==> config.mk <==
export PLATFORM = ihp-sg13g2
export DESIGN_NAME = country_car_detector_flat
export DESIGN_NICKNAME = d
export VERILOG_FILES = /design/src/rtl/traffic_pkg.sv /design/src/rtl/country_car_detector_if.sv /design/src/rtl/loop_debounce.sv /design/src/rtl/country_car_detector.sv /design/src/flat_wrapper.sv
export SDC_FILE = /design/constraint.sdc
export NUM_CORES = 1
export LEC_CHECK = 0
export ABC_AREA = 1
export BUFFER_PORTS_ARGS = -buffer_cell sg13g2_buf_2
export CORE_AREA = 30 30 93 96
export DETAILED_ROUTE_END_ITERATION = 16
export DIE_AREA = 0 0 123 126
export MAX_ROUTING_LAYER = Metal4
export PLACE_DENSITY_LB_ADDON = 0.2
export SLEW_MARGIN = 20
export SYNTH_ARGS = -nofsm -noshare
export SYNTH_HDL_FRONTEND = slang
export SYNTH_SLANG_ARGS = --single-unit
==> constraint.sdc <==
create_clock -name clock -period 1.1 [get_ports clock]
set_clock_uncertainty 0.1 [all_clocks]
set_input_delay 0.165 -clock clock [delete_from_list [all_inputs] [get_ports clock]]
set_output_delay 0.165 -clock clock [all_outputs]
set_load 0.01 [all_outputs]
==> src/rtl/traffic_pkg.sv <==
// Light codes and debounce FSM encoding shared by the country-road detector
// and the highway/country signal controller.
package traffic_pkg;

  localparam logic [1:0] RED     = 2'd0;
  localparam logic [1:0] YELLOW  = 2'd1;
  localparam logic [1:0] GREEN   = 2'd2;
  localparam logic [1:0] ILLEGAL = 2'd3;

  typedef enum logic [1:0] {
    StIdle    = 2'd0,
    StQualOn  = 2'd1,
    StPresent = 2'd2,
    StQualOff = 2'd3
  } db_state_e;

  // Country traffic may legally clear the stop line on green or yellow.
  function automatic logic light_allows_exit(input logic [1:0] light);
    return (light == GREEN) || (light == YELLOW);
  endfunction

endpackage

==> src/rtl/country_car_detector_if.sv <==
// Sensor/controller-facing signals of the country-road car detector.
// master drives the sensors and light code; slave is the detector itself.
interface country_car_detector_if #(
  parameter int unsigned QUEUE_W = 4
);

  logic               loop_raw;
  logic               exit_pulse;
  logic [1:0]         cntry;
  logic               x;
  logic [QUEUE_W-1:0] queue_count;
  logic               queue_full;
  logic               red_run;
  logic               illegal_light;

  modport master (
    output loop_raw, exit_pulse, cntry,
    input  x, queue_count, queue_full, red_run, illegal_light
  );

  modport slave (
    input  loop_raw, exit_pulse, cntry,
    output x, queue_count, queue_full, red_run, illegal_light
  );

endinterface

==> src/rtl/loop_debounce.sv <==
// Two-flop synchroniser plus debounce FSM for the inductive loop; emits one
// arrive strobe per vehicle that stays over the loop long enough.
module loop_debounce
  import traffic_pkg::*;
#(
  parameter int unsigned DEBOUNCE_CYCLES = 4
) (
  input  logic clock,
  input  logic clear_n,
  input  logic loop_raw,
  output logic arrive
);

  localparam logic [3:0] Target = 4'(DEBOUNCE_CYCLES);

  logic      sync1_q;
  logic      loop_s_q;
  db_state_e state_q;
  logic [3:0] cnt_q;
  logic [3:0] cnt_inc;

  assign cnt_inc = cnt_q + 4'd1;

  always_ff @(posedge clock or negedge clear_n) begin
    if (!clear_n) begin
      sync1_q  <= 1'b0;
      loop_s_q <= 1'b0;
    end else begin
      sync1_q  <= loop_raw;
      loop_s_q <= sync1_q;
    end
  end

  always_ff @(posedge clock or negedge clear_n) begin
    if (!clear_n) begin
      state_q <= StIdle;
      cnt_q   <= 4'd0;
    end else begin
      unique case (state_q)
        StIdle: begin
          if (loop_s_q) begin
            state_q <= StQualOn;
            cnt_q   <= 4'd1;
          end
        end
        StQualOn: begin
          if (!loop_s_q) begin
            state_q <= StIdle;
            cnt_q   <= 4'd0;
          end else if (cnt_inc == Target) begin
            state_q <= StPresent;
            cnt_q   <= 4'd0;
          end else begin
            cnt_q <= cnt_inc;
          end
        end
        StPresent: begin
          if (!loop_s_q) begin
            state_q <= StQualOff;
            cnt_q   <= 4'd1;
          end
        end
        StQualOff: begin
          // A return of metal inside the window is the same vehicle, not a new one.
          if (loop_s_q) begin
            state_q <= StPresent;
            cnt_q   <= 4'd0;
          end else if (cnt_inc == Target) begin
            state_q <= StIdle;
            cnt_q   <= 4'd0;
          end else begin
            cnt_q <= cnt_inc;
          end
        end
        default: begin
          state_q <= StIdle;
          cnt_q   <= 4'd0;
        end
      endcase
    end
  end

  // Asserted during the cycle whose closing edge moves QUAL_ON to PRESENT,
  // so the queue counts the vehicle on that same edge.
  assign arrive = (state_q == StQualOn) && loop_s_q && (cnt_inc == Target);

endmodule

==> src/rtl/country_car_detector.sv <==
// Country-road vehicle queue: counts debounced arrivals and legal departures,
// requests right-of-way via x, and flags red-light runs and bad light codes.
module country_car_detector
  import traffic_pkg::*;
#(
  parameter int unsigned DEBOUNCE_CYCLES = 4,
  parameter int unsigned QUEUE_W         = 4
) (
  input logic                   clock,
  input logic                   clear_n,
  country_car_detector_if.slave bus
);

  localparam logic [QUEUE_W-1:0] QMax = '1;
  localparam logic [QUEUE_W-1:0] QOne = QUEUE_W'(1);

  logic               arrive;
  logic               depart;
  logic [QUEUE_W-1:0] count_q;
  logic [QUEUE_W-1:0] count_d;
  logic               red_run_q;
  logic               illegal_q;

  loop_debounce #(
    .DEBOUNCE_CYCLES(DEBOUNCE_CYCLES)
  ) u_loop_debounce (
    .clock   (clock),
    .clear_n (clear_n),
    .loop_raw(bus.loop_raw),
    .arrive  (arrive)
  );

  assign depart = bus.exit_pulse && light_allows_exit(bus.cntry);

  // Simultaneous arrive and depart cancel, even at the full and empty limits.
  always_comb begin
    count_d = count_q;
    if (arrive && !depart && (count_q != QMax)) begin
      count_d = count_q + QOne;
    end else if (depart && !arrive && (count_q != '0)) begin
      count_d = count_q - QOne;
    end
  end

  always_ff @(posedge clock or negedge clear_n) begin
    if (!clear_n) begin
      count_q   <= '0;
      red_run_q <= 1'b0;
      illegal_q <= 1'b0;
    end else begin
      count_q   <= count_d;
      red_run_q <= bus.exit_pulse && (bus.cntry == RED);
      illegal_q <= (bus.cntry == ILLEGAL);
    end
  end

  assign bus.x             = (count_q != '0);
  assign bus.queue_count   = count_q;
  assign bus.queue_full    = (count_q == QMax);
  assign bus.red_run       = red_run_q;
  assign bus.illegal_light = illegal_q;

endmodule

==> src/flat_wrapper.sv <==
// flat-port wrapper written by rule: the top's interface ports become plain ports
module country_car_detector_flat import traffic_pkg::*;
#(
  parameter int unsigned DEBOUNCE_CYCLES = 4,
  parameter int unsigned QUEUE_W         = 4
)
  (clock, clear_n, bus_loop_raw, bus_exit_pulse, bus_cntry, bus_x, bus_queue_count, bus_queue_full, bus_red_run, bus_illegal_light);
  country_car_detector_if #(.QUEUE_W(QUEUE_W)) bus_i ();
  input logic clock;
  input logic clear_n;
  input wire logic [$bits(bus_i.loop_raw)-1:0] bus_loop_raw;
  input wire logic [$bits(bus_i.exit_pulse)-1:0] bus_exit_pulse;
  input wire logic [$bits(bus_i.cntry)-1:0] bus_cntry;
  output wire logic [$bits(bus_i.x)-1:0] bus_x;
  output wire logic [$bits(bus_i.queue_count)-1:0] bus_queue_count;
  output wire logic [$bits(bus_i.queue_full)-1:0] bus_queue_full;
  output wire logic [$bits(bus_i.red_run)-1:0] bus_red_run;
  output wire logic [$bits(bus_i.illegal_light)-1:0] bus_illegal_light;
  assign bus_i.loop_raw = bus_loop_raw;
  assign bus_i.exit_pulse = bus_exit_pulse;
  assign bus_i.cntry = bus_cntry;
  assign bus_x = bus_i.x;
  assign bus_queue_count = bus_i.queue_count;
  assign bus_queue_full = bus_i.queue_full;
  assign bus_red_run = bus_i.red_run;
  assign bus_illegal_light = bus_i.illegal_light;
  country_car_detector #(.DEBOUNCE_CYCLES(DEBOUNCE_CYCLES), .QUEUE_W(QUEUE_W)) u_core (.clock(clock), .clear_n(clear_n), .bus(bus_i));
endmodule
Yosys cells after proc, flatten, opt, wreduce, memory -nomap -nowiden
Cells that the tools add are included.
{"block": "word_totals", "out_inout_bits": 8, "in_bits": 6, "word_cells": 55, "regBits": 14}
{"block": "classes", "n_eq_ne": 13, "n_mux": 15, "n_reduce_logical": 17, "add_sub_neg": 3}
{"op": "2-to-1 mux 4 bit", "n": 7}
{"op": "case mux 4 bit (4 select lines)", "n": 1}
{"op": "2-to-1 mux 2 bit", "n": 6}
{"op": "adder 4 x 1 -> 4 bit (second input constant)", "n": 2}
{"op": "== test 2 bit (second input constant)", "n": 4}
{"op": "logical AND 1 bit", "n": 8}
{"op": "case mux 2 bit (4 select lines)", "n": 1}
{"op": "!= test 3 bit (second input constant)", "n": 2}
{"op": "== test 2 x 1 -> 1 bit (second input constant)", "n": 2}
{"op": "== test 4 x 3 -> 1 bit (second input constant)", "n": 1}
{"op": "== test 4 bit (second input constant)", "n": 1}
{"op": "zero test 2 bit", "n": 2}
{"op": "!= test 2 bit (second input constant)", "n": 2}
{"op": "!= test 4 bit (second input constant)", "n": 1}
{"op": "AND reduction 4 bit", "n": 1}
{"op": "nonzero test 4 bit", "n": 1}
{"op": "subtractor 4 x 1 -> 4 bit (second input constant)", "n": 1}
{"op": "zero test 1 bit", "n": 2}
{"op": "AND reduction 2 bit", "n": 1}
{"op": "nonzero test 2 bit", "n": 1}
{"op": "logical OR 1 bit", "n": 1}

Longest topological paths before layout
{"block": "depth", "ltp_word": 8, "mapped_depth": 13, "ltp_nobuf": 13}

Modules after synthesis
A second synthesis with hierarchy kept.
{"block": "unflattened", "hier_cells": 96, "area_unflattened_um2": 1355.4}
{"module": "country_car_detector", "seq_area_each_um2": 293.9, "instances": 1, "cells_per_inst": 54, "area_each_um2": 684.0}
{"module": "loop_debounce", "seq_area_each_um2": 391.9, "instances": 1, "cells_per_inst": 42, "area_each_um2": 671.3}

Worst setup path before layout
No wires, ideal clock.
{"block": "synth_path", "path_type": "reg2reg", "startpoint": "reg u_core.u_loop_debounce.cnt_q[0]", "endpoint": "reg u_core.count_q[2], in the netlist u_core.bus.queue_count[2]", "path_stages_with_launch": 11, "slack_ns": -0.012, "setup_time_ns": 0.131, "synth_period_minus_slack_ns": 1.112, "path_buffers": 0, "required_ns": 0.869, "arrival_ns": 0.881, "cell_sequence": "dfrbpq_1 nand2_2 inv_2 nand2_2 nor2_2 nand3_1 nand2_1 inv_1 a21oi_1 o21ai_1 o21ai_1"}
{"block": "synth_via", "elab_chain_cells": 7, "elab_cells_between_ends": 10, "classes_between": "add/sub: 1; eq/ne: 1; mux: 1; reduce/logical: 7"}
{"item": "start: declaration", "line_no": "loop_debounce.sv:19", "rtl": "logic [3:0] cnt_q;"}
{"item": "start signal: assignment", "line_no": "loop_debounce.sv:54", "rtl": "cnt_q <= cnt_inc;"}
{"item": "start signal: assignment", "line_no": "loop_debounce.sv:72", "rtl": "cnt_q <= cnt_inc;"}
{"item": "adder 4 x 1 -> 4 bit *", "line_no": "loop_debounce.sv:22", "rtl": "assign cnt_inc = cnt_q + 4'd1;"}
{"item": "== test 4 x 3 -> 1 bit *", "line_no": "loop_debounce.sv:85", "rtl": "assign arrive = (state_q == StQualOn) && loop_s_q && (cnt_inc == Target);"}
{"item": "logical AND 1 bit *", "line_no": "loop_debounce.sv:85"}
{"item": "zero test 1 bit", "line_no": "country_car_detector.sv:40", "rtl": "end else if (depart && !arrive && (count_q != '0)) begin"}
{"item": "logical AND 1 bit (2 in a row)", "line_no": "country_car_detector.sv:40"}
{"item": "nonzero test 2 bit (no source line)"}
{"item": "end signal: assignment", "line_no": "country_car_detector.sv:51", "rtl": "count_q <= count_d;"}
{"item": "end: declaration", "line_no": "country_car_detector.sv:19", "rtl": "logic [QUEUE_W-1:0] count_q;"}
Every way passes the cells marked *; elsewhere a longest branch is shown, timed or not.
A chain may end at the register's enable or synchronous reset.

Worst setup path in the final report
{"block": "layout_path", "startpoint": "reg u_core.u_loop_debounce.cnt_q[1]", "endpoint": "reg u_core.count_q[3], in the netlist u_core.bus.queue_count[3]"}
Same word-level chain as after synthesis.

==> metrics.txt <==
max cap viols=0; status=finished, violations left; Worst-Skew Late Latency=0.18 ns; GRT Metal2 Usage=6.45%; max-fanout violation count=0; post-route clock period utilization=109%; Worst path top cell family by delay=simple AND/OR/NAND/NOR gates; cts bufs inserted=3; Tot Pwr=1.76 mW; Max Clk Rate=0.830 GHz; largest net degree at the start of global routing=9; critical-path cell list=nand2_2, inv_2, nand2_2, nor2_2, nand3_1, nand2_2, o21ai_1, nand2_2, nand2_2, nand2_2, nand3_1, nand2_1; Tot GR Track Use=3.45%; FF+latch count, synth=14; Routed Antenna Nets=0; via total after detailed routing=737; DRC=0; tap cell count=0; gr busiest metal=Metal2; CTS tree=built; Rel. slew slack=92.5%; Rows=17; fraction of layout cells with a size suffix above 1=22.8%; vias in the first global route=745; most common cell after layout, fill and taps aside=buf_1; number of library cell types mapped by synthesis=15; mapped cell area=1360 um2; Initial Utilization=33.8%; most frequent cells in the layout=buf_1, buf_2, inv_1, nand2_1, nor2_1; Final Cell Area=~1800 um2; failing checks=setup timing; Die Span Y=126 um; Clock Path Buffers=2; Metal3 usage=3.78%; Leak=142 nW; area leader, netlist=dfrbpq_1; total gr overflow=0; CP endpoint=u_core.bus.queue_count[3]$_DFFE_PN0P_; # port buffers=13; WP data arrival=1.17 ns; Setup-failing EPs final=4; first-pass GRT wire length=~4400 um; CP Buf/Inv Count=1; maximum VDD drop=11100 uV; fin crit period=1.20 ns; Mean Syn Cell Area=14.3 um2; placer congestion estimate=0.610; RSZ-0062 raised after global routing=yes; cell at the slowest stage of the critical path=dfrbpq_2; CP Capture Type=flip-flop; Yosys top cell area share=50.5%; dpl hpwl=2180 um; Post-Syn Nets=101; Crit path depth=12; placed cell count=138; most used cell, CP=nand2_2; Clock transition at path regs=about 0.080 ns; number of placed I/O pins=14; Reg-to-Reg End=u_core.bus.queue_count[3]$_DFFE_PN0P_; final hold violations=0; DRT Pass-1 Iters=4; min setup slack post-route=-0.104 ns; Worst Reg2Reg Path Length in Cells=12; Yosys warning count=1; Final Max Tran Viols=0; core region area=4010 um2; max incr delay on CP=between 0.2 and 0.25 ns; CTS Root Cell=buf_2; Pwr per Cell Area=962 nW/um2; R2R Path Start=u_core.u_loop_debounce.cnt_q[1]$_DFFE_PN0P_; Area Growth Syn to Fin=34.6%; die area=15500 um2; # nets final=156; ant diodes=0; chip width=123 um; initial antenna violation count=0; worst slew pin tran=roughly 0.19 ns; Synth Instances=95; Hold WC Path Type=reg -> reg; launch point of the worst path=u_core.u_loop_debounce.cnt_q[1]$_DFFE_PN0P_; Non-Filler Instances=149; overall routed net length=2700 um; final hold slack=0.104 ns; Iteration-0 DRC Markers=34; Worst Setup Start Kind=flip-flop; area post-placement=between 1500 and 2000 um2; Sink Count=14; worst setup path class=reg -> reg; Avg WL per Cell=18.1 um; detail-routed via count per cell=4.95; GR Metal4 Demand/Resource=0%; Critical Path Fanout Max=3; main area contributors after synthesis=dfrbpq_1, nand2_1, nor2_1, o21ai_1, inv_1; R2R Setup Slk=-0.10 ns; Filler cells=267; post-synthesis sequential area ratio=50.5%; CP Data Required Time=1.07 ns; H-tree levels=1
## Yosys cell counts, drive strengths merged
cell and number:
dfrbpq 14, nand2 21, inv 15, xnor2 4, nand2b 2, nor3 1
or4 1, a21oi 4, o21ai 9, nand3 7, nand4 1, nor2 16
## logic make-up (layout without fill, tap and decap cells)
logic type	Yosys count	in the layout	synth area share, %
xor gates and xnor gates	4	4	4.28
and+or+nand+nor	49	49	30.3
AOI/OAI and AO/OA	13	13	8.69
DFF	14	14	50.5
buffers and inverters	15	69	6.15
## timing repair
action	4_1_cts	5_1_grt
setup endpoints to repair	4	8
endpoints found under the hold margin	1	0
setup buffers	7	4
hold buffers	1	0
pin swaps	1	4
resized for setup	3	5
## metal layers
metal / vias to the layer above / routed length (um)
Metal1: 417 / -
Metal4: 0 / 57
Metal2: 306 / 1560
Metal3: 14 / 1090
Metal5: - / 0
## report_power, final
group	switching (mW)	internal, mW
Sequential	0.0476	0.881
Combinational	0.365	0.299
Clock	0.0993	0.0650
## worst register-to-register path, stage delays in order, from the launching register on
cell	delay [ns]
dfrbpq_2	0.21
nand2_2	0.07
inv_2	0.04
nand2_2	0.05
nor2_2	0.07
nand3_1	0.15
nand2_2	0.06
o21ai_1	0.10
nand2_2	0.06
nand2_2	0.05
nand2_2	0.03
nand3_1	0.06
nand2_1	0.04
## state kept, by name (all words and copies together), names as in the netlist
name / count
u_core.u_loop_debounce.sync1_q: 1
u_core.bus.queue_count: 4
u_core.u_loop_debounce.state_q: 2
u_core.u_loop_debounce.cnt_q: 4
u_core.bus.red_run: 1
u_core.bus.illegal_light: 1
u_core.u_loop_debounce.loop_s_q: 1
## per-stage QoR
step	TNS, ns	worst slack, ns	utilization, %
after global placement	-0.0898	-0.0454	42.3
final	-0.279	-0.104	45.6
after floorplan	-0.00199	-0.00199	-
after detailed placement	-0.252	-0.107	42.3
after global routing	-0.770	-0.211	45.6
after CTS	-0.389	-0.114	45.1
## worst min-delay path by stage
stage,from,endpoint,cells after the start
after floorplan,u_core.u_loop_debounce.sync1_q$_DFF_PN0_,u_core.u_loop_debounce.loop_s_q$_DFF_PN0_,0
after global placement,u_core.u_loop_debounce.sync1_q$_DFF_PN0_,u_core.u_loop_debounce.loop_s_q$_DFF_PN0_,0
after detailed placement,u_core.u_loop_debounce.sync1_q$_DFF_PN0_,u_core.u_loop_debounce.loop_s_q$_DFF_PN0_,0
after CTS,bus_exit_pulse,u_core.bus.red_run$_DFF_PN0_,4
after global routing,bus_cntry[0],u_core.bus.illegal_light$_DFF_PN0_,4
final,u_core.u_loop_debounce.sync1_q$_DFF_PN0_,u_core.u_loop_debounce.loop_s_q$_DFF_PN0_,0
## final cells by class
class,instances,area [um2],share of cell area (%)
inverter,15,83.5,4.57
multi-input combinational,66,602,33.0
timing repair buffer,50,414,22.6
clock buffer,4,34.5,1.89
sequential,14,693,37.9
Power figures use the tool's default switching activity.
